===== src/rtl/display_mux_7seg.sv =====
// rtl/display_mux_7seg.sv - 4-digit multiplexed 7-segment display driver
//
// Scans a 4-digit common-anode display one digit per rising scan_clk edge.
// It decodes BCD or hex digits, suppresses leading zeros, and supports
// per-digit decimal points and per-digit blinking.
//
// Ports:
//   clk        system clock
//   rst_n      asynchronous active-low reset
//   scan_clk   scan square wave (asynchronous level)
//   blink_clk  blink square wave (asynchronous level)
//   data_in    four nibbles, [3:0] = digit 0 (rightmost)
//   dp_mask    decimal point enable per digit
//   blink_mask blink enable per digit
//   lz_en      leading-zero suppression enable
//   seg_n      segments g..a, active-low
//   dp_n       decimal point, active-low
//   an_n       digit anodes, active-low
//   frame_done one-cycle pulse when the digit index wraps 3->0
module display_mux_7seg #(
   parameter int BLANK_CYCLES = 64,
   parameter bit HEX_MODE     = 1'b1,
   parameter int CNT_W        = 8
) (
   input  logic        clk,
   input  logic        rst_n,
   input  logic        scan_clk,
   input  logic        blink_clk,
   input  logic [15:0] data_in,
   input  logic [3:0]  dp_mask,
   input  logic [3:0]  blink_mask,
   input  logic        lz_en,
   output logic [6:0]  seg_n,
   output logic        dp_n,
   output logic [3:0]  an_n,
   output logic        frame_done
);

   typedef enum logic {ST_BLANK, ST_DRIVE} state_t;

   state_t           state_q, state_d;
   logic [CNT_W-1:0] cnt_q, cnt_d;
   logic [1:0]       idx_q, idx_d;
   logic             scan_q1, scan_q2, scan_q3;
   logic             blink_q1, blink_q2;
   logic [15:0]      data_q;
   logic [3:0]       dp_mask_q, blink_mask_q;
   logic             lz_q;
   logic             valid_q;
   logic [6:0]       seg_n_q, seg_n_d;
   logic             dp_n_q, dp_n_d;
   logic [3:0]       an_n_q, an_n_d;
   logic             frame_done_q;

   logic             step, wrap, blink_on, dark;
   logic [3:0]       nibble;
   logic [3:0]       zero_from;

   assign step     = scan_q2 & ~scan_q3;
   assign wrap     = step && (idx_q == 2'd3);
   assign blink_on = blink_q2;

   function automatic logic [6:0] decode(input logic [3:0] v);
      logic [6:0] s;
      case (v)
         4'h0: s = 7'h40;
         4'h1: s = 7'h79;
         4'h2: s = 7'h24;
         4'h3: s = 7'h30;
         4'h4: s = 7'h19;
         4'h5: s = 7'h12;
         4'h6: s = 7'h02;
         4'h7: s = 7'h78;
         4'h8: s = 7'h00;
         4'h9: s = 7'h10;
         4'hA: s = HEX_MODE ? 7'h08 : 7'h3F;
         4'hB: s = HEX_MODE ? 7'h03 : 7'h3F;
         4'hC: s = HEX_MODE ? 7'h46 : 7'h3F;
         4'hD: s = HEX_MODE ? 7'h21 : 7'h3F;
         4'hE: s = HEX_MODE ? 7'h06 : 7'h3F;
         default: s = HEX_MODE ? 7'h0E : 7'h3F;
      endcase
      return s;
   endfunction

   always_comb begin
      case (idx_q)
         2'd0:    nibble = data_q[3:0];
         2'd1:    nibble = data_q[7:4];
         2'd2:    nibble = data_q[11:8];
         default: nibble = data_q[15:12];
      endcase
   end

   // zero_from[i]: nibble i and every higher nibble are zero; digit 0 is never hidden.
   always_comb begin
      zero_from[3] = (data_q[15:12] == 4'h0);
      zero_from[2] = zero_from[3] && (data_q[11:8] == 4'h0);
      zero_from[1] = zero_from[2] && (data_q[7:4] == 4'h0);
      zero_from[0] = 1'b0;
   end

   // Nothing is shown until the first wrap has loaded the shadows.
   assign dark = !valid_q || (lz_q && zero_from[idx_q]) ||
                 (blink_on && blink_mask_q[idx_q]);

   always_comb begin
      state_d = state_q;
      cnt_d   = cnt_q;
      idx_d   = idx_q;
      if (step) begin
         state_d = ST_BLANK;
         cnt_d   = CNT_W'(BLANK_CYCLES);
         idx_d   = idx_q + 2'd1;
      end else if (state_q == ST_BLANK) begin
         if (cnt_q == '0) state_d = ST_DRIVE;
         else             cnt_d   = cnt_q - 1'b1;
      end
   end

   // Outputs are registered from the next state, so the dark interval
   // covers exactly the BLANK state and the digit appears on entry to DRIVE.
   always_comb begin
      an_n_d  = 4'hF;
      seg_n_d = 7'h7F;
      dp_n_d  = 1'b1;
      if (state_d == ST_DRIVE && !dark) begin
         an_n_d  = ~(4'b0001 << idx_q);
         seg_n_d = decode(nibble);
         dp_n_d  = ~dp_mask_q[idx_q];
      end
   end

   always_ff @(posedge clk or negedge rst_n) begin
      if (!rst_n) begin
         state_q      <= ST_BLANK;
         cnt_q        <= '0;
         idx_q        <= 2'd0;
         scan_q1      <= 1'b0;
         scan_q2      <= 1'b0;
         scan_q3      <= 1'b0;
         blink_q1     <= 1'b0;
         blink_q2     <= 1'b0;
         data_q       <= 16'h0;
         dp_mask_q    <= 4'h0;
         blink_mask_q <= 4'h0;
         lz_q         <= 1'b0;
         valid_q      <= 1'b0;
         seg_n_q      <= 7'h7F;
         dp_n_q       <= 1'b1;
         an_n_q       <= 4'hF;
         frame_done_q <= 1'b0;
      end else begin
         state_q      <= state_d;
         cnt_q        <= cnt_d;
         idx_q        <= idx_d;
         scan_q1      <= scan_clk;
         scan_q2      <= scan_q1;
         scan_q3      <= scan_q2;
         blink_q1     <= blink_clk;
         blink_q2     <= blink_q1;
         seg_n_q      <= seg_n_d;
         dp_n_q       <= dp_n_d;
         an_n_q       <= an_n_d;
         frame_done_q <= wrap;
         if (wrap) begin
            data_q       <= data_in;
            dp_mask_q    <= dp_mask;
            blink_mask_q <= blink_mask;
            lz_q         <= lz_en;
            valid_q      <= 1'b1;
         end
      end
   end

   assign seg_n      = seg_n_q;
   assign dp_n       = dp_n_q;
   assign an_n       = an_n_q;
   assign frame_done = frame_done_q;

endmodule


===== config.mk =====
export PLATFORM = asap7
export DESIGN_NAME = display_mux_7seg
export DESIGN_NICKNAME = d
export VERILOG_FILES = /design/src/rtl/display_mux_7seg.sv
export SDC_FILE = /design/constraint.sdc
export NUM_CORES = 1
export LEC_CHECK = 0
export BUFFER_PORTS_ARGS = -buffer_cell BUFx2_ASAP7_75t_R
export CAP_MARGIN = 5
export CORE_ASPECT_RATIO = 0.8
export CORE_MARGIN = 1
export CORE_UTILIZATION = 58
export CORNER = TC
export CTS_CLUSTER_DIAMETER = 50
export DETAILED_ROUTE_END_ITERATION = 10
export PLACE_DENSITY_LB_ADDON = 0.3
export SYNTH_ARGS = -nofsm -noshare
export SYNTH_HDL_FRONTEND = slang
export SYNTH_SLANG_ARGS = --single-unit

===== constraint.sdc =====
# times in ps, capacitances in fF
create_clock -name clk -period 360 [get_ports clk]
set_clock_uncertainty 5 [all_clocks]
set_input_delay 72 -clock clk [delete_from_list [all_inputs] [get_ports clk]]
set_output_delay 72 -clock clk [all_outputs]
set_load 2 [all_outputs]

===== asap7_excerpts/config.mk =====
# Some lines of asap7/config.mk
# The design's config.mk overrides what is set with ?=.
export DONT_USE_CELLS          = *x1p*_ASAP7* *xp*_ASAP7*
export DONT_USE_CELLS          += SDF* ICG*
export PLACE_DENSITY ?= 0.60
export MIN_ROUTING_LAYER       ?= M2
export MIN_CLK_ROUTING_LAYER   ?= M4
export MAX_ROUTING_LAYER       ?= M7

===== asap7_excerpts/tech.lef =====
# Some lines of asap7/lef/asap7_tech_1x_201209.lef
LAYER M2
  TYPE ROUTING ;
  DIRECTION HORIZONTAL ;
  WIDTH 0.018 ;
  PITCH 0.045 0.036 ;
END M2
LAYER M3
  TYPE ROUTING ;
  DIRECTION VERTICAL ;
  PITCH 0.036 ;
  WIDTH 0.018 ;
END M3
LAYER M4
  TYPE ROUTING ;
  DIRECTION HORIZONTAL ;
  PITCH 0.048 ;
  WIDTH 0.024 ;
END M4
LAYER M5
  TYPE ROUTING ;
  DIRECTION VERTICAL ;
  PITCH 0.048 ;
  WIDTH 0.024 ;
END M5
LAYER M6
  TYPE ROUTING ;
  DIRECTION HORIZONTAL ;
  PITCH 0.064 ;
  WIDTH 0.032 ;
END M6
LAYER M7
  TYPE ROUTING ;
  DIRECTION VERTICAL ;
  PITCH 0.064 ;
  WIDTH 0.032 ;
  TYPE ROUTING ;
  DIRECTION VERTICAL ;
END M7
# Some lines of asap7/lef/asap7sc7p5t_28_R_1x_220121a.lef
SITE asap7sc7p5t
  CLASS CORE ;
  SIZE 0.054 BY 0.270 ;
END asap7sc7p5t

===== asap7_excerpts/setRC.tcl =====
# Some lines of asap7/setRC.tcl
# kohm/um and fF/um, for estimates until the routed wires are extracted.
set_layer_rc -layer M2 -resistance 4.62311E-02 -capacitance 1.84542E-01
set_layer_rc -layer M3 -resistance 3.63251E-02 -capacitance 1.53955E-01
set_layer_rc -layer M4 -resistance 2.03083E-02 -capacitance 1.89434E-01
set_layer_rc -layer M5 -resistance 1.93005E-02 -capacitance 1.71593E-01
set_layer_rc -layer M6 -resistance 1.18619E-02 -capacitance 1.76146E-01
set_layer_rc -layer M7 -resistance 1.25311E-02 -capacitance 1.47030E-01
set_wire_rc -signal -resistance 3.23151E-02 -capacitance 1.73323E-01
set_wire_rc -clock -resistance 5.13971E-02 -capacitance 1.44549E-01

===== asap7_excerpts/cells.lib =====
/* An excerpt, not the whole library; the values are those that the flow read. Cells: for some kinds
   of gate, the type with the most instances after synthesis (run 1). It also covers part of the
   worst setup path after synthesis (run 1). Delay tables are given for some arcs of that path, cut
   to the rows and columns near its slews and loads. Where several tables fit an arc's edges, the
   slowest sets its delay; tables that set no delay on this path are left out. All files have the
   units and conditions of the first. Other cells, attributes and tables are omitted. */
/* asap7/lib/NLDM/asap7sc7p5t_AO_RVT_TT_nldm_211120.lib.gz */
library (asap7sc7p5t_AO_RVT_TT_nldm_211120) {
  delay_model : table_lookup;
  capacitive_load_unit (1,ff);
  leakage_power_unit : "1pW";
  time_unit : "1ps";
  voltage_unit : "1V";
  input_threshold_pct_fall : 50;
  input_threshold_pct_rise : 50;
  nom_temperature : 25;
  nom_voltage : 0.7;
  output_threshold_pct_fall : 50;
  output_threshold_pct_rise : 50;
  slew_lower_threshold_pct_fall : 10;
  slew_lower_threshold_pct_rise : 10;
  slew_upper_threshold_pct_fall : 90;
  slew_upper_threshold_pct_rise : 90;
  operating_conditions (PVT_0P7V_25C) {
    process : 1;
    temperature : 25;
    voltage : 0.7;
  }
  lu_table_template (delay_template_7x7_x1) {
    variable_1 : input_net_transition;
    variable_2 : total_output_net_capacitance;
  }
  cell (AO21x1_ASAP7_75t_R) {
    area : 0.08748;
    leakage_power () {
      value : 121.333;
    }
    pin (Y) {
      direction : output;
      function : "(A1 * A2) + (B)";
      max_capacitance : 46.08;
    }
    pin (A1) {
      direction : input;
      capacitance : 0.556025;
    }
    pin (A2) {
      direction : input;
      capacitance : 0.57002;
    }
    pin (B) {
      direction : input;
      capacitance : 0.570737;
    }
  }
  cell (AO221x1_ASAP7_75t_R) {
    area : 0.1458;
    pin (Y) {
      direction : output;
      function : "(A1 * A2) + (B1 * B2) + (C)";
      max_capacitance : 46.08;
      timing () {
        related_pin : "C";
        timing_sense : positive_unate;
        timing_type : combinational;
        when : "(A1 * !A2 * B1 * !B2)";
        cell_fall (delay_template_7x7_x1) {
          index_1 ("10, 20");
          index_2 ("0.72, 1.44, 2.88");
          values ( \
            "30.5744, 34.1732, 40.1273", \
            "33.0316, 36.6469, 42.5917" \
          );
        }
      }
    }
    pin (A1) {
      direction : input;
      capacitance : 0.47191;
    }
    pin (A2) {
      direction : input;
      capacitance : 0.437606;
    }
    pin (B1) {
      direction : input;
      capacitance : 0.517836;
    }
    pin (B2) {
      direction : input;
      capacitance : 0.484954;
    }
    pin (C) {
      direction : input;
      capacitance : 0.481658;
    }
  }
}
/* asap7/lib/NLDM/asap7sc7p5t_INVBUF_RVT_TT_nldm_220122.lib.gz */
library (asap7sc7p5t_INVBUF_RVT_TT_nldm_211120) {
  lu_table_template (delay_template_7x7_x1) {
    variable_1 : input_net_transition;
    variable_2 : total_output_net_capacitance;
  }
  cell (BUFx4f_ASAP7_75t_R) {
    area : 0.11664;
    pin (Y) {
      direction : output;
      function : "A";
      max_capacitance : 184.32;
      timing () {
        related_pin : "A";
        timing_sense : positive_unate;
        timing_type : combinational;
        cell_fall (delay_template_7x7_x1) {
          index_1 ("40, 80");
          index_2 ("5.76, 11.52");
          values ( \
            "32.2832, 37.5894", \
            "41.0096, 46.4767" \
          );
        }
      }
    }
    pin (A) {
      direction : input;
      capacitance : 1.00419;
    }
  }
  cell (INVx1_ASAP7_75t_R) {
    area : 0.04374;
    leakage_power () {
      value : 51.1588;
    }
    pin (Y) {
      direction : output;
      function : "!A";
      max_capacitance : 46.08;
    }
    pin (A) {
      direction : input;
      capacitance : 0.619928;
    }
  }
}
/* asap7/lib/NLDM/asap7sc7p5t_OA_RVT_TT_nldm_211120.lib.gz */
library (asap7sc7p5t_OA_RVT_TT_nldm_211120) {
  lu_table_template (delay_template_7x7_x1) {
    variable_1 : input_net_transition;
    variable_2 : total_output_net_capacitance;
  }
  cell (OA211x2_ASAP7_75t_R) {
    area : 0.11664;
    pin (Y) {
      direction : output;
      function : "(A1 * B * C) + (A2 * B * C)";
      max_capacitance : 92.16;
      timing () {
        related_pin : "A2";
        timing_sense : positive_unate;
        timing_type : combinational;
        cell_fall (delay_template_7x7_x1) {
          index_1 ("10, 20");
          index_2 ("1.44, 2.88");
          values ( \
            "32.887, 36.8456", \
            "35.7935, 39.7477" \
          );
        }
      }
    }
    pin (A1) {
      direction : input;
      capacitance : 0.488092;
    }
    pin (A2) {
      direction : input;
      capacitance : 0.516908;
    }
    pin (B) {
      direction : input;
      capacitance : 0.393812;
    }
    pin (C) {
      direction : input;
      capacitance : 0.404454;
    }
  }
}
/* asap7/lib/NLDM/asap7sc7p5t_SEQ_RVT_TT_nldm_220123.lib */
library (asap7sc7p5t_SEQ_RVT_TT_nldm_220123) {
  lu_table_template (delay_template_7x7) {
    variable_1 : input_net_transition;
    variable_2 : total_output_net_capacitance;
  }
  cell (DFFASRHQNx1_ASAP7_75t_R) {
    area : 0.37908;
    leakage_power () {
      value : 288.555;
    }
    pin (QN) {
      direction : output;
      function : "IQN";
      max_capacitance : 46.08;
      timing () {
        related_pin : "CLK";
        timing_sense : non_unate;
        timing_type : rising_edge;
        cell_fall (delay_template_7x7) {
          index_1 ("5, 10");
          index_2 ("2.88, 5.76");
          values ( \
            "67.2161, 80.6453", \
            "68.9454, 82.3745" \
          );
        }
      }
    }
    pin (CLK) {
      direction : input;
      capacitance : 0.462899;
    }
    pin (D) {
      direction : input;
      capacitance : 0.561679;
    }
    pin (RESETN) {
      direction : input;
      capacitance : 0.73979;
    }
    pin (SETN) {
      direction : input;
      capacitance : 1.07945;
    }
    ff (IQN,IQNN) {
      clear : "!SETN";
      clocked_on : "CLK";
      next_state : "!D";
      preset : "!RESETN";
    }
  }
}
/* asap7/lib/NLDM/asap7sc7p5t_SIMPLE_RVT_TT_nldm_211120.lib.gz */
library (asap7sc7p5t_SIMPLE_RVT_TT_nldm_211120) {
  lu_table_template (delay_template_7x7_x1) {
    variable_1 : input_net_transition;
    variable_2 : total_output_net_capacitance;
  }
  cell (AND2x2_ASAP7_75t_R) {
    area : 0.08748;
    leakage_power () {
      value : 149.786;
    }
    pin (Y) {
      direction : output;
      function : "(A * B)";
      max_capacitance : 92.16;
    }
    pin (A) {
      direction : input;
      capacitance : 0.483326;
    }
    pin (B) {
      direction : input;
      capacitance : 0.526322;
    }
  }
  cell (NOR2x1_ASAP7_75t_R) {
    area : 0.08748;
    leakage_power () {
      value : 82.0628;
    }
    pin (Y) {
      direction : output;
      function : "(!A * !B)";
      max_capacitance : 46.08;
    }
    pin (A) {
      direction : input;
      capacitance : 1.00136;
    }
    pin (B) {
      direction : input;
      capacitance : 1.01718;
    }
  }
  cell (OR5x1_ASAP7_75t_R) {
    area : 0.11664;
    pin (Y) {
      direction : output;
      function : "(A) + (B) + (C) + (D) + (E)";
      max_capacitance : 46.08;
      timing () {
        related_pin : "E";
        timing_sense : positive_unate;
        timing_type : combinational;
        cell_fall (delay_template_7x7_x1) {
          index_1 ("5, 10");
          index_2 ("0.72, 1.44, 2.88");
          values ( \
            "45.4282, 49.9858, 57.2298", \
            "46.5301, 51.051, 58.3369" \
          );
        }
      }
    }
    pin (A) {
      direction : input;
      capacitance : 0.516661;
    }
    pin (B) {
      direction : input;
      capacitance : 0.469667;
    }
    pin (C) {
      direction : input;
      capacitance : 0.468006;
    }
    pin (D) {
      direction : input;
      capacitance : 0.468636;
    }
    pin (E) {
      direction : input;
      capacitance : 0.505944;
    }
  }
}

* Yosys cells after proc, flatten, opt, wreduce, memory -nomap -nowiden *
Memories as Yosys holds them, arrays and structs flattened.
Cells that the tools add are included.

storage, ports and cells
  output and inout bits = 13
  register bits after elaboration = 55
  memory bits (read-only) = 112
  memories kept = 1
  bits of input ports = 29

memories
  name             words  width  read ports  clocked after memory_dff  wr ports  RTL line  text
  (no name shown)  16     7      1           0                         0         65        case (v)

cells by class
  muxes and demuxes = 16
  shift-type cells = 1
  order comparisons = 1
  equality and inequality tests = 5
  reduce and logical (&&, ||, !) cells = 16
  $add $sub $neg = 2
  bitwise logic cells = 4

operators with widths
  cell                 number
  $mux 8               3
  $logic_not 4->1      3
  $pmux 4 s3           1
  $logic_not 8->1      1
  $sub 8x1->8 const B  1
  $mux 1               7
  $mux 7               1
  $bmux 1 s2           3
  $logic_and 1x1->1    6
  $eq 2x2->1 const B   2
  $mux 4               1
  $not 4->4            1
  $shl 1x2->4 const A  1
  $lt 2x3->1 const B   1
  $add 2x1->2 const B  1
  $eq 2x1->1 const B   1
  $logic_not 1->1      2
  $logic_not 2->1      1
  $logic_or 1x1->1     2
  $ne 2x1->1 const B   1
  $ne 2x2->1 const B   1
  $not 1->1            2
  $reduce_and 2->1     1
  $and 1x1->1          1

* Depth between registers and ports, before layout *
Gate-level depths: netlist (run 1).

  depth in word-level cells = 11
  mapped depth = 7
  depth with buffers taken out = 6

* Least setup slack after synthesis (run 1) *
OpenSTA, ideal clock, no wires.

  kind = reg-to-reg
  start point = reg idx_q[1]
  end point = reg seg_n_q[1], in the netlist seg_n[1]
  slack = 80.5 ps
  library setup time = 8.7 ps
  stages on the path, launching flop included = 7
  data required time = 346.3 ps
  data arrival time = 265.8 ps
  clock period less this slack = 279.5 ps
  path through = DFFASRHQNx1 -> BUFx4f -> OA211x2 -> AO21x1 -> OR5x1 -> BUFx6f -> AO221x1

between the ends
  word-level cells in the longest chain between the ends = 8

ends and longest elaborated chain
  what                                                                  RTL line  text
  start: declaration                                                    43        logic [1:0] idx_q, idx_d;
  start signal: assignment                                              156       idx_q <= idx_d;
  parallel branches: the longest is 7 deep, another holds $mem_v2 16x7  --
  $mux 7 *                                                              127       if (state_d == ST_DRIVE && !dark) begin
  via seg_n_d[1]                                                        50        logic [6:0] seg_n_q, seg_n_d;
  end signal: assignment                                                162       seg_n_q <= seg_n_d;
  end: declaration                                                      50

Mark *: on every way through the listed nets, which the timed path passes. The select of a mux whose other input is x is not followed.
A chain may end at the register's enable or synchronous reset.

* Worst setup path in the final report (run 1) *
  start point = reg idx_q[1]
  end point = reg seg_n_q[4], in the netlist seg_n[4]

The elaborated chain is that of the path after synthesis.

* Cells and area after synthesis (run 1), for the excerpt's cell types *
cells by type
  cell type                      number  area of all instances (µm²)
  DFFASRHQNx1                    55      20.849
  AO21x1                         28      2.449
  INVx1                          26      1.137
  AND2x2                         25      2.187
  NOR2x1                         21      1.837
  OA211x2                        9       1.050
  AO221x1                        7       1.021
  BUFx4f                         1       0.117
  OR5x1                          1       0.117
  types not in the excerpt (22)  90      10.250
  total                          263     41.014

* Worst setup path after synthesis (run 1), arc by arc *
OpenSTA, ideal clock, no wires.

launch
  kind = reg-to-reg
  clock arrival at the launching flip-flop = 0.0 ps

arcs
  cell type    arc        edge in and out  slew at the input (ps)  output load (fF)  cell delay (ps)
  DFFASRHQNx1  CLK -> QN  rise -> fall     0.0                     3.68              69.2
  BUFx4f       A -> Y     fall -> fall     43.3                    5.90              33.1
  OA211x2      A2 -> Y    fall -> fall     15.6                    0.57              32.1
  AO21x1       B -> Y     fall -> fall     12.6                    0.51              21.8
  OR5x1        E -> Y     fall -> fall     8.5                     2.17              54.4
  BUFx6f       A -> Y     fall -> fall     26.6                    5.19              25.1
  AO221x1      C -> Y     fall -> fall     11.1                    0.56              30.0

end of the path
  data arrival time = 265.8 ps
  data required time = 346.3 ps
  slack = 80.5 ps

==> results of run 1 <==
cell families (layout without fill, tap and decap cells):
kind of cell	count (synthesis)	count (layout)	synth area share [%]
AOI/OAI and AO/OA	75	75	22.3
xor gates and xnor gates	6	6	2.35
adders and majority gates	1	1	0.320
buffers and inverters	41	87	5.83
DFF	55	55	50.8
other	1	55	0.107
and+or+nand+nor	84	84	18.3
through the flow:
stage	total power [uW]	setup slack [ps]	cell area (um^2)	utilization (%)	instances
floorplan	794	80.5	43.4	-	317
CTS	941	38.0	48.7	71.5	417
global route	977	27.3	48.7	71.5	417
global placement	846	52.3	47.6	69.9	407
finish	943	34.4	48.7	71.5	417
detailed placement	855	47.4	47.6	69.9	407
layer usage:
metal / GRT usage [%] / share of wire [%] / wire length (um)
M3: 15.6 / 48 / 324
M5: 2.21 / 2.2 / 15
M4: 3.00 / 12 / 83
M7: 0 / 0 / 0
M6: 0 / 0 / 0
M2: 19.7 / 38 / 259
report_power, final:
part | switching, uW | internal (uW) | total, uW
Clock | 62.0 | 28.3 | 90.3
Sequential | 66.9 | 276 | 343
Combinational | 244 | 266 | 510
cells in the final DEF, fill, tap and decap left out, drive strengths merged, types with 3 or more instances in the layout:
master | netlist | routed
NAND2 | 17 | 17
INV | 29 | 30
AOI211 | 7 | 7
NOR2 | 21 | 21
BUF | 12 | 56
AND4 | 5 | 5
TIEHI | 1 | 55
DFFASRHQN | 55 | 55
OR3 | 6 | 6
AO211 | 6 | 6
OA21 | 10 | 10
AO21 | 28 | 28
AND2 | 25 | 25
XNOR2 | 5 | 5
OA211 | 9 | 9
AOI21 | 5 | 5
OR2 | 3 | 3
AND3 | 4 | 4
AO221 | 7 | 7
critical path, cell delays in order, from the launching register on:
cell and delay, ps:
DFFASRHQNx1 102, BUFx3 41, NOR2x1 18, OA211x2 35, OR5x1 77, AO221x1 44
final cells by class:
class / instances / area, um^2 / share of cell area, %
repair buffers: 50 / 3.86 / 7.93
inverters: 29 / 1.31 / 2.69
clock inverters: 2 / 0.452 / 0.928
tie cells: 55 / 2.41 / 4.94
well taps: 54 / 1.57 / 3.23
flip-flops and latches: 55 / 20.8 / 42.8
clock buffers: 6 / 0.539 / 1.11
multi-input cells: 166 / 17.7 / 36.4
flip-flops by register name (all words and copies together) (netlist names), 2 cells and up:
signal and cells:
data_q 16, cnt_q 8, seg_n 7, an_n 4, blink_mask_q 4, dp_mask_q 4
idx_q 2
final timing paths:
kind,startpoint,to,slack [ps],cells past startpoint
max,idx_q[1],seg_n[4],34,5
min,scan_clk,scan_q1,10,2
max reg2reg,idx_q[1],seg_n[4],34,5
min reg2reg,scan_q1,scan_q2,40,1
max in group asynchronous,rst_n,cnt_q[6],258,2
min in group asynchronous,rst_n,seg_n[3],13,1
==> summary.md, run 1 <==
| Metric | Value |
|---|---|
| Htree depth | 2 |
| Row cnt | 27 |
| Synth warnings | 1 |
| Static leakage | roughly 0.03 uW |
| Clock Tree Buf Depth | 2 |
| Crit end category | flip-flop |
| Peak Freq | about 3 GHz |
| Drt total wl | approximately 680 um |
| Max IR drop VDD | 4970 uV |
| Grt ovf | 0 |
| Final period utilization | between 90% and 100% |
| CTS tree | done |
| Min Hold Slack | 10.0 ps |
| Via count | 2664 |
| Largest net degree at the start of global routing | 44 |
| Status | finished, final reports clean |
| Core box area | 68.1 um^2 |
| Post-detail-place hpwl | 522 um |
| CP Max Fanout | 12 |
| Worst hold path class | in -> reg |
| Overall routing resource usage | 8.25% |
| Setup violators final | 0 |
| CP Class | reg -> reg |
| Synth top area share | 50.8% |
| Pwr/cell area | 19400 nW/um^2 |
| Post-Syn Area | 41.0 um^2 |
| CP startpoint kind | flip-flop |
| CTS Buf Count | 5 |
| ANT nets after route | 0 |
| DR WL/cell | 1.64 um |
| Cts hold-fix bufs | 2 |
| Fill cells | 369 |
| Max-cap violation count | 0 |
| Critical path arrival | 380 ps |
| Sink Count | 55 |
| # IOs | 42 |
| Slew Viols, Final | 0 |
| DR pass1 iterations | 3 |
| Total Nets Final | 391 |
| Commonest cells in the netlist | 55 x DFFASRHQNx1, 28 x AO21x1, 26 x INVx1 |
| Library cells used by synthesis | 31 |
| Die X | 11.4 um |
| Initial DRC count | 102 |
| I/O Buffers | between 40 and 50 |
| Slew HR | 73.2% |
| Top-count cell post-synth | DFFASRHQNx1 |
| Final hold vios | 0 |
| Final TNS setup | 0 ps |
| Post CTS Setup Buffer Count | 0 |
| Placer Congestion | 0.548 |
| Reg clk slew, reported paths | 56 ps |
| Top_reg_cell synth | DFFASRHQNx1 |
| #FFs+latches synth | 55 |
| DRC violation count after routing | 0 |
| Ant diodes | 0 |
| Worst EP required | approximately 410 ps |
| Syn Inst Count | 263 |
| Clock Tree Root | BUFx2 |
| Synth Area per Inst | 0.156 um^2 |
| RSZ-0062 raised after global routing | no |
| Period minus WS final | 326 ps |
| Clock Latency Late Sink | 63 ps |
| Chip Height | 9.52 um |
| Register area share after synthesis | 50.8% |
| Top cells by area, synth | DFFASRHQNx1 51%, AO21x1 6.0%, AND2x2 5.3% |
| Die ar. | 109 um^2 |
| Vias per cell | 6.39 |
| First-pass GRT wire length | 1.17 mm |
| CTS resizes | 0 |
| Fraction of layout cells with a size suffix above 1 | 33.3% |
| Slew of the pin with the lowest slew margin | 85.9 ps |
| Share of flip-flops with an asynchronous set or reset | 100% |
| Initial core utilization | 60.2% |
| Synth area leader | DFFASRHQNx1 |
| Vias in the first global route | between 2k and 3k |
| Layout area overhead | 18.8% |
(Power assumes the default switching activity.)
==> run 2: changes to the inputs <==
==> constraint.sdc (replaced) <==
# times in ps, capacitances in fF
create_clock -name clk -period 360 [get_ports clk]
set_clock_uncertainty 5 [all_clocks]
set_input_delay 54 -clock clk [delete_from_list [all_inputs] [get_ports clk]]
set_output_delay 54 -clock clk [all_outputs]
set_load 2 [all_outputs]
==> run 2 against run 1 <==
Compared with the run above: clock power decreased by 3.0%; via count increased by 4.5%; final cell count increased by 5.5%; clock-buffer cell count decreased by 1; setup slack got worse by 1.2 ps.
==> summary.md, run 2 (synthesis gave the netlist of run 1 again) <==
| Metric | Value |
|---|---|
| CP Max Fanout | 12 (unchanged) |
| CP delay by family, top | flip-flops (unchanged) |
| Clock Tree Root | BUFx2 (unchanged) |
| Switching Power | 376 uW (was 373 uW) |
| Slew HR | 58.5% (was 73.2%) |
| Placement Setup Slack | 46.9 ps (was 47.4 ps) |
| Reg-to-reg slack, setup | 33 ps (was 34 ps) |
| I/O Buffers | 41 (unchanged) |
| Vias in the first global route | 2641 (was 2528) |
| CP Class | reg -> reg (unchanged) |
| Initial DRC count | 93 (was 102) |
| Peak Freq | 3.06 GHz (was 3.07 GHz) |
| Worst Path Buf+Inv | 1 (unchanged) |
| Worst hold path class | in -> reg (unchanged) |
| Grt ovf | 0 (unchanged) |
| ANT nets after route | 0 (unchanged) |
| Slew of the pin with the lowest slew margin | 133 ps (was 85.9 ps) |
| Total Nets Final | 414 (was 391) |
| Net Sw Frac | 39.9% (was 39.6%) |
| Via count | 2784 (was 2664) |
| Reg2reg start | idx_q[1] (unchanged) |
| Fraction of layout cells with a size suffix above 1 | 37.3% (was 33.3%) |
| Chip Height | 9.52 um (unchanged) |
| Static leakage | 0.0318 uW (was 0.0304 uW) |
| Commonest non-fill, non-tap cell in the layout | BUFx2 |
| CP startpoint kind | flip-flop (unchanged) |
| WHS Endpoint | scan_q1 (unchanged) |
| Die ar. | 109 um^2 (unchanged) |
| Core box area | 68.1 um^2 (unchanged) |
| Final hold vios | 0 (unchanged) |
| First-pass GRT wire length | 1.20 mm (was 1.17 mm) |
| Worst EP required | 415 ps (was 414 ps) |
| Largest net degree at the start of global routing | 44 (unchanged) |
| Row cnt | 27 (unchanged) |
| Die X | 11.4 um (unchanged) |
| Overall routing resource usage | 8.43% (was 8.25%) |
| Comb pwr share | 54.3% (was 54.1%) |
| Sink Count | 55 (unchanged) |
| Slew Viols, Final | 0 (unchanged) |
| Reg power frac | 36.4% (about the same) |
| Largest register FFs | 16 (unchanged) |
| Critical hold path startpoint | scan_clk (unchanged) |
| Most frequent cells in the layout | 71 x BUFx2, 55 x DFFASRHQNx1, 55 x TIEHIx1, 28 x AO21x1, 26 x INVx1 (was 55 x DFFASRHQNx1, 55 x TIEHIx1, 48 x BUFx2, 28 x AO21x1, 26 x INVx1) |
| RSZ-0062 raised after global routing | no (unchanged) |
| Pwr Total | 942 uW (was 943 uW) |
| Clock Latency Late Sink | 65 ps (was 63 ps) |
| Vias per cell | 6.33 (was 6.39) |
| Setup violators final | 0 (unchanged) |
| Critical path arrival | 381 ps (was 380 ps) |
| Pwr/cell area | 18700 nW/um^2 (was 19400 nW/um^2) |
| Layout area overhead | 23.0% (was 18.8%) |
| Clock share of power | 9.3% (was 9.6%) |
| Biggest register | data_q (unchanged) |
| Drt total wl | 702 um (was 682 um) |
| Worst setup margin | 33.3 ps (was 34.4 ps) |
| Final period utilization | 90.8% (was 90.4%) |
| Critical R2R Capture | seg_n[4] (unchanged) |
| Status | finished, final reports clean (unchanged) |
| Final TNS setup | 0 ps (unchanged) |
| Slowest-stage cell, CP | DFFASRHQNx1 (unchanged) |
| CTS Buf Count | 5 (unchanged) |
| DRC violation count after routing | 0 (unchanged) |
| Area of the multi-input gates | 17.7 um^2 (unchanged) |
| Internal power | 566 uW (was 570 uW) |
| Worst hold path depth | 3 (was 2) |
| Min Hold Slack | 6.54 ps (was 10.0 ps) |
| CTS resizes | 0 (unchanged) |
| Htree depth | 2 (unchanged) |
| # IOs | 42 (unchanged) |
| Max IR drop VDD | 5710 uV (was 4970 uV) |
| Reg clk slew, reported paths | 60 ps (was 56 ps) |
| Max-cap violation count | 0 (unchanged) |
| CTS tree | done (unchanged) |
| Ant diodes | 0 (unchanged) |
| Register area | 20.8 um^2 (unchanged) |
| Post-detail-place hpwl | 518 um (was 522 um) |
| Initial core utilization | 60.2% (unchanged) |
| Cells along the critical path | BUFx3, NOR2x1, OA211x2, OR5x1, AO221x1 (unchanged) |
| Fill cells | 342 (was 369) |
| Period minus WS final | 327 ps (was 326 ps) |
| Clock Tree Buf Depth | 2 (unchanged) |
| R2R depth | 5 (unchanged) |
| DR pass1 iterations | 4 (was 3) |
| Placer Congestion | 0.549 (was 0.548) |
| Largest stage delay on the critical path | 103 ps (was 102 ps) |
| Crit end category | flip-flop (unchanged) |
| DR WL/cell | 1.60 um (was 1.64 um) |
[run 2: metal layers]
layer | GRT usage [%] | wire (um) | vias to the layer above
M1 | - | - | 1077
M2 | 19.3 | 268 | 1526
M3 | 16.6 | 334 | 164
M4 | 3.21 | 81 | 17
M5 | 2.17 | 17 | 0
M6 | 0 | 0 | 0
M7 | 0 | 0 | -
[run 2: stage by stage]
step           std cells  cell area [um^2]  utilization, %
6_report             440              50.5            74.1
3_3_place_gp         407              47.5            69.8
3_5_place_dp         407              47.5            69.8
2_1_floorplan        317              43.4               -
5_1_grt              440              50.5            74.1
4_1_cts              440              50.5            74.1
[run 2: what timing repair did]
action,in CTS,in global routing
setup buffers,0,0
hold endpoints to repair,34,0
hold buffers,25,0
[run 2: how the worst max path moves through the flow]
stage | startpoint | end | slack [ps] | cells after the start
after CTS | idx_q[1] | seg_n[0] | 37 | 6
after global placement | idx_q[1] | seg_n[3] | 52 | 5
after global routing | idx_q[1] | seg_n[0] | 26 | 6
after floorplan | idx_q[1] | seg_n[1] | 81 | 6
final | idx_q[1] | seg_n[4] | 33 | 5
after detailed placement | idx_q[1] | seg_n[4] | 47 | 5
[run 2: area by class of cell]
class                      instances  share of cell area [%]
multi-input combinational        166                    35.1
timing repair buffer              73                    10.9
tap                               54                    3.12
clock inverter                     3                    1.47
inverter                          29                    2.60
tie                               55                    4.77
clock buffer                       5                   0.722
sequential                        55                    41.3
[run 2: worst register-to-register path, stage by stage, from the launching register on]
cell	delay (ps)
DFFASRHQNx1	103
BUFx3	41
NOR2x1	17
OA211x2	34
OR5x1	77
AO221x1	45
[run 2: power groups by stage]
stage	Combinational, uW	Clock, uW	Sequential [uW]
floorplan	461	0	334
global placement	498	0	348
detailed placement	505	0	349
CTS	510	88.6	342
global route	535	93.9	348
finish	512	87.6	343
==> run 3: changes to the inputs <==
--- a/config.mk
+++ b/config.mk
@@ -6,7 +6,7 @@
 export NUM_CORES = 1
 export LEC_CHECK = 0
 export BUFFER_PORTS_ARGS = -buffer_cell BUFx2_ASAP7_75t_R
-export CAP_MARGIN = 5
+export CAP_MARGIN = 20
 export CORE_ASPECT_RATIO = 0.8
 export CORE_MARGIN = 1
 export CORE_UTILIZATION = 58
@@ -14,6 +14,7 @@
 export CTS_CLUSTER_DIAMETER = 50
 export DETAILED_ROUTE_END_ITERATION = 10
 export PLACE_DENSITY_LB_ADDON = 0.3
+export RECOVER_POWER = 100
 export SYNTH_ARGS = -nofsm -noshare
 export SYNTH_HDL_FRONTEND = slang
 export SYNTH_SLANG_ARGS = --single-unit
==> run 3 against run 2 <==
Compared with the run above: non-clock buffer count unchanged; setup slack got worse by 4.8 ps; largest power group unchanged; flip-flop and latch count unchanged; routed wire length increased by 0.57%; highest routed layer unchanged; register-to-register slack got worse by 5 ps; die area unchanged; final cell count unchanged.
==> summary.md, run 3 (synthesis gave the netlist of run 1 again) <==
| Metric | Value |
|---|---|
| Status | finished, final reports clean (unchanged) |
| DR pass1 iterations | 3 (was 4) |
| Largest net degree at the start of global routing | 44 (unchanged) |
| Initial DRC count | 90 (was 93) |
| Setup violators final | 0 (unchanged) |
| Period minus WS final | 332 ps (was 327 ps) |
| Placer Congestion | 0.549 (unchanged) |
| # IOs | 42 (unchanged) |
| Clock Tree Buf Depth | 2 (unchanged) |
| Htree depth | 2 (unchanged) |
| Static leakage | 0.0316 uW (was 0.0318 uW) |
| Initial core utilization | 60.2% (unchanged) |
| Total Nets Final | 414 (unchanged) |
| DR WL/cell | 1.60 um (about the same) |
| Sink Count | 55 (unchanged) |
| Clock Tree Root | BUFx2 (unchanged) |
| CTS Buf Count | 5 (unchanged) |
| Die X | 11.4 um (unchanged) |
| Reg2reg start | idx_q[1] (unchanged) |
| Wire length on M2 | 273 um (was 268 um) |
| Pwr Total | 941 uW (was 942 uW) |
| Die ar. | 109 um^2 (unchanged) |
| CP startpoint | idx_q[1] (unchanged) |
| CP Class | reg -> reg (unchanged) |
| Core box area | 68.1 um^2 (unchanged) |
| Vias in the first global route | 2641 (unchanged) |
| Final hold vios | 0 (unchanged) |
| Slew of the pin with the lowest slew margin | 185 ps (was 133 ps) |
| Reg-to-reg slack, setup | 28 ps (was 33 ps) |
| Layout area overhead | 22.9% (was 23.0%) |
| Slew Viols, Final | 0 (unchanged) |
| CP Max Fanout | 12 (unchanged) |
| Peak Freq | 3.02 GHz (was 3.06 GHz) |
| Ant diodes | 0 (unchanged) |
| Cts hold-fix bufs | 25 (unchanged) |
| First-pass GRT wire length | 1.20 mm (unchanged) |
| Final period utilization | 92.1% (was 90.8%) |
| Row cnt | 27 (unchanged) |
| Drt total wl | 706 um (was 702 um) |
| CTS tree | done (unchanged) |
| Crit end category | flip-flop (unchanged) |
| Slew HR | 42.1% (was 58.5%) |
| Pwr/cell area | 18700 nW/um^2 (about the same) |
| Post CTS Setup Buffer Count | 0 (unchanged) |
| Biggest register | data_q (unchanged) |
| CTS resizes | 0 (unchanged) |
| Fraction of layout cells with a size suffix above 1 | 37.0% (was 37.3%) |
| ANT nets after route | 0 (unchanged) |
| Max-cap violation count | 0 (unchanged) |
| Overall routing resource usage | 8.43% (unchanged) |
| DR WL M3 | 336 um (was 334 um) |
| Critical hold path startpoint | scan_clk (unchanged) |
| Max IR drop VDD | 5710 uV (about the same) |
| RSZ-0062 raised after global routing | no (unchanged) |
| DRC violation count after routing | 0 (unchanged) |
| Largest register FFs | 16 (unchanged) |
| Grt ovf | 0 (unchanged) |
| Critical path arrival | 387 ps (was 381 ps) |
| Most frequent cells in the layout | 75 x BUFx2, 55 x DFFASRHQNx1, 55 x TIEHIx1, 28 x AO21x1, 27 x INVx1 (was 71 x BUFx2, 55 x DFFASRHQNx1, 55 x TIEHIx1, 28 x AO21x1, 26 x INVx1) |
| Reg clk slew, reported paths | 60 ps (about the same) |
| Vias per cell | 6.34 (was 6.33) |
| Via count | 2788 (was 2784) |
| Worst hold path class | in -> reg (unchanged) |
| Chip Height | 9.52 um (unchanged) |
| Worst EP required | 416 ps (was 415 ps) |
| I/O Buffers | 41 (unchanged) |
| M4 routed WL | 78 um (was 81 um) |
| Commonest non-fill, non-tap cell in the layout | BUFx2 (unchanged) |
| CP startpoint kind | flip-flop (unchanged) |
| Final TNS setup | 0 ps (unchanged) |
| Clock Latency Late Sink | 65 ps (about the same) |
| Post-detail-place hpwl | 518 um (unchanged) |
run 3: power by group:
part / leakage [uW] / internal [uW] / switching, uW
clock: 0.000821 / 21.7 / 66.5
sequential: 0.00991 / 276 / 66.6
combinational: 0.0208 / 267 / 243
total: 0.0316 / 565 / 376
run 3: through the flow:
step | hold WS [ps] | setup slack [ps] | util (%) | std cells | cell area, um^2
after floorplan | 22.3 | 80.5 | - | 317 | 43.4
after global placement | 41.8 | 52.0 | 69.8 | 407 | 47.5
final | 6.34 | 28.5 | 74.0 | 440 | 50.4
after detailed placement | 42.5 | 46.9 | 69.8 | 407 | 47.5
after CTS | 6.90 | 36.5 | 74.1 | 440 | 50.5
after global routing | 3.12 | 19.3 | 74.0 | 440 | 50.4
run 3: final timing paths:
check | endpoint | depth (start not counted)
max in group asynchronous | cnt_q[5] | 3
max | seg_n[4] | 5
min in group asynchronous | seg_n[3] | 2
max reg2reg | seg_n[4] | 5
min reg2reg | blink_on | 1
min | scan_q1 | 3
run 3: final cells by class:
class	count	area, um^2
Sequential cell	55	20.8
Multi-Input combinational cell	166	17.7
Fill cell	346	17.7
Timing Repair Buffer	73	5.42
Tie cell	55	2.41
Tap cell	54	1.57
Inverter	29	1.30
Clock inverter	3	0.744
Clock buffer	5	0.365
run 3: routing by layer:
metal | GRT usage, % | vias up | part of all wire (%)
M1 | - | 1077 | -
M2 | 19.3 | 1542 | 39
M3 | 16.6 | 150 | 48
M4 | 3.21 | 19 | 11
M5 | 2.17 | 0 | 2.4
M6 | 0 | 0 | 0
M7 | 0 | - | 0
run 3: worst max-delay path, cell delays in order (launching register included):
cell and delay [ps]:
DFFASRHQNx1 103, BUFx2 46, NOR2x1 19, OA211x2 34
OR5x1 77, AO221x1 43
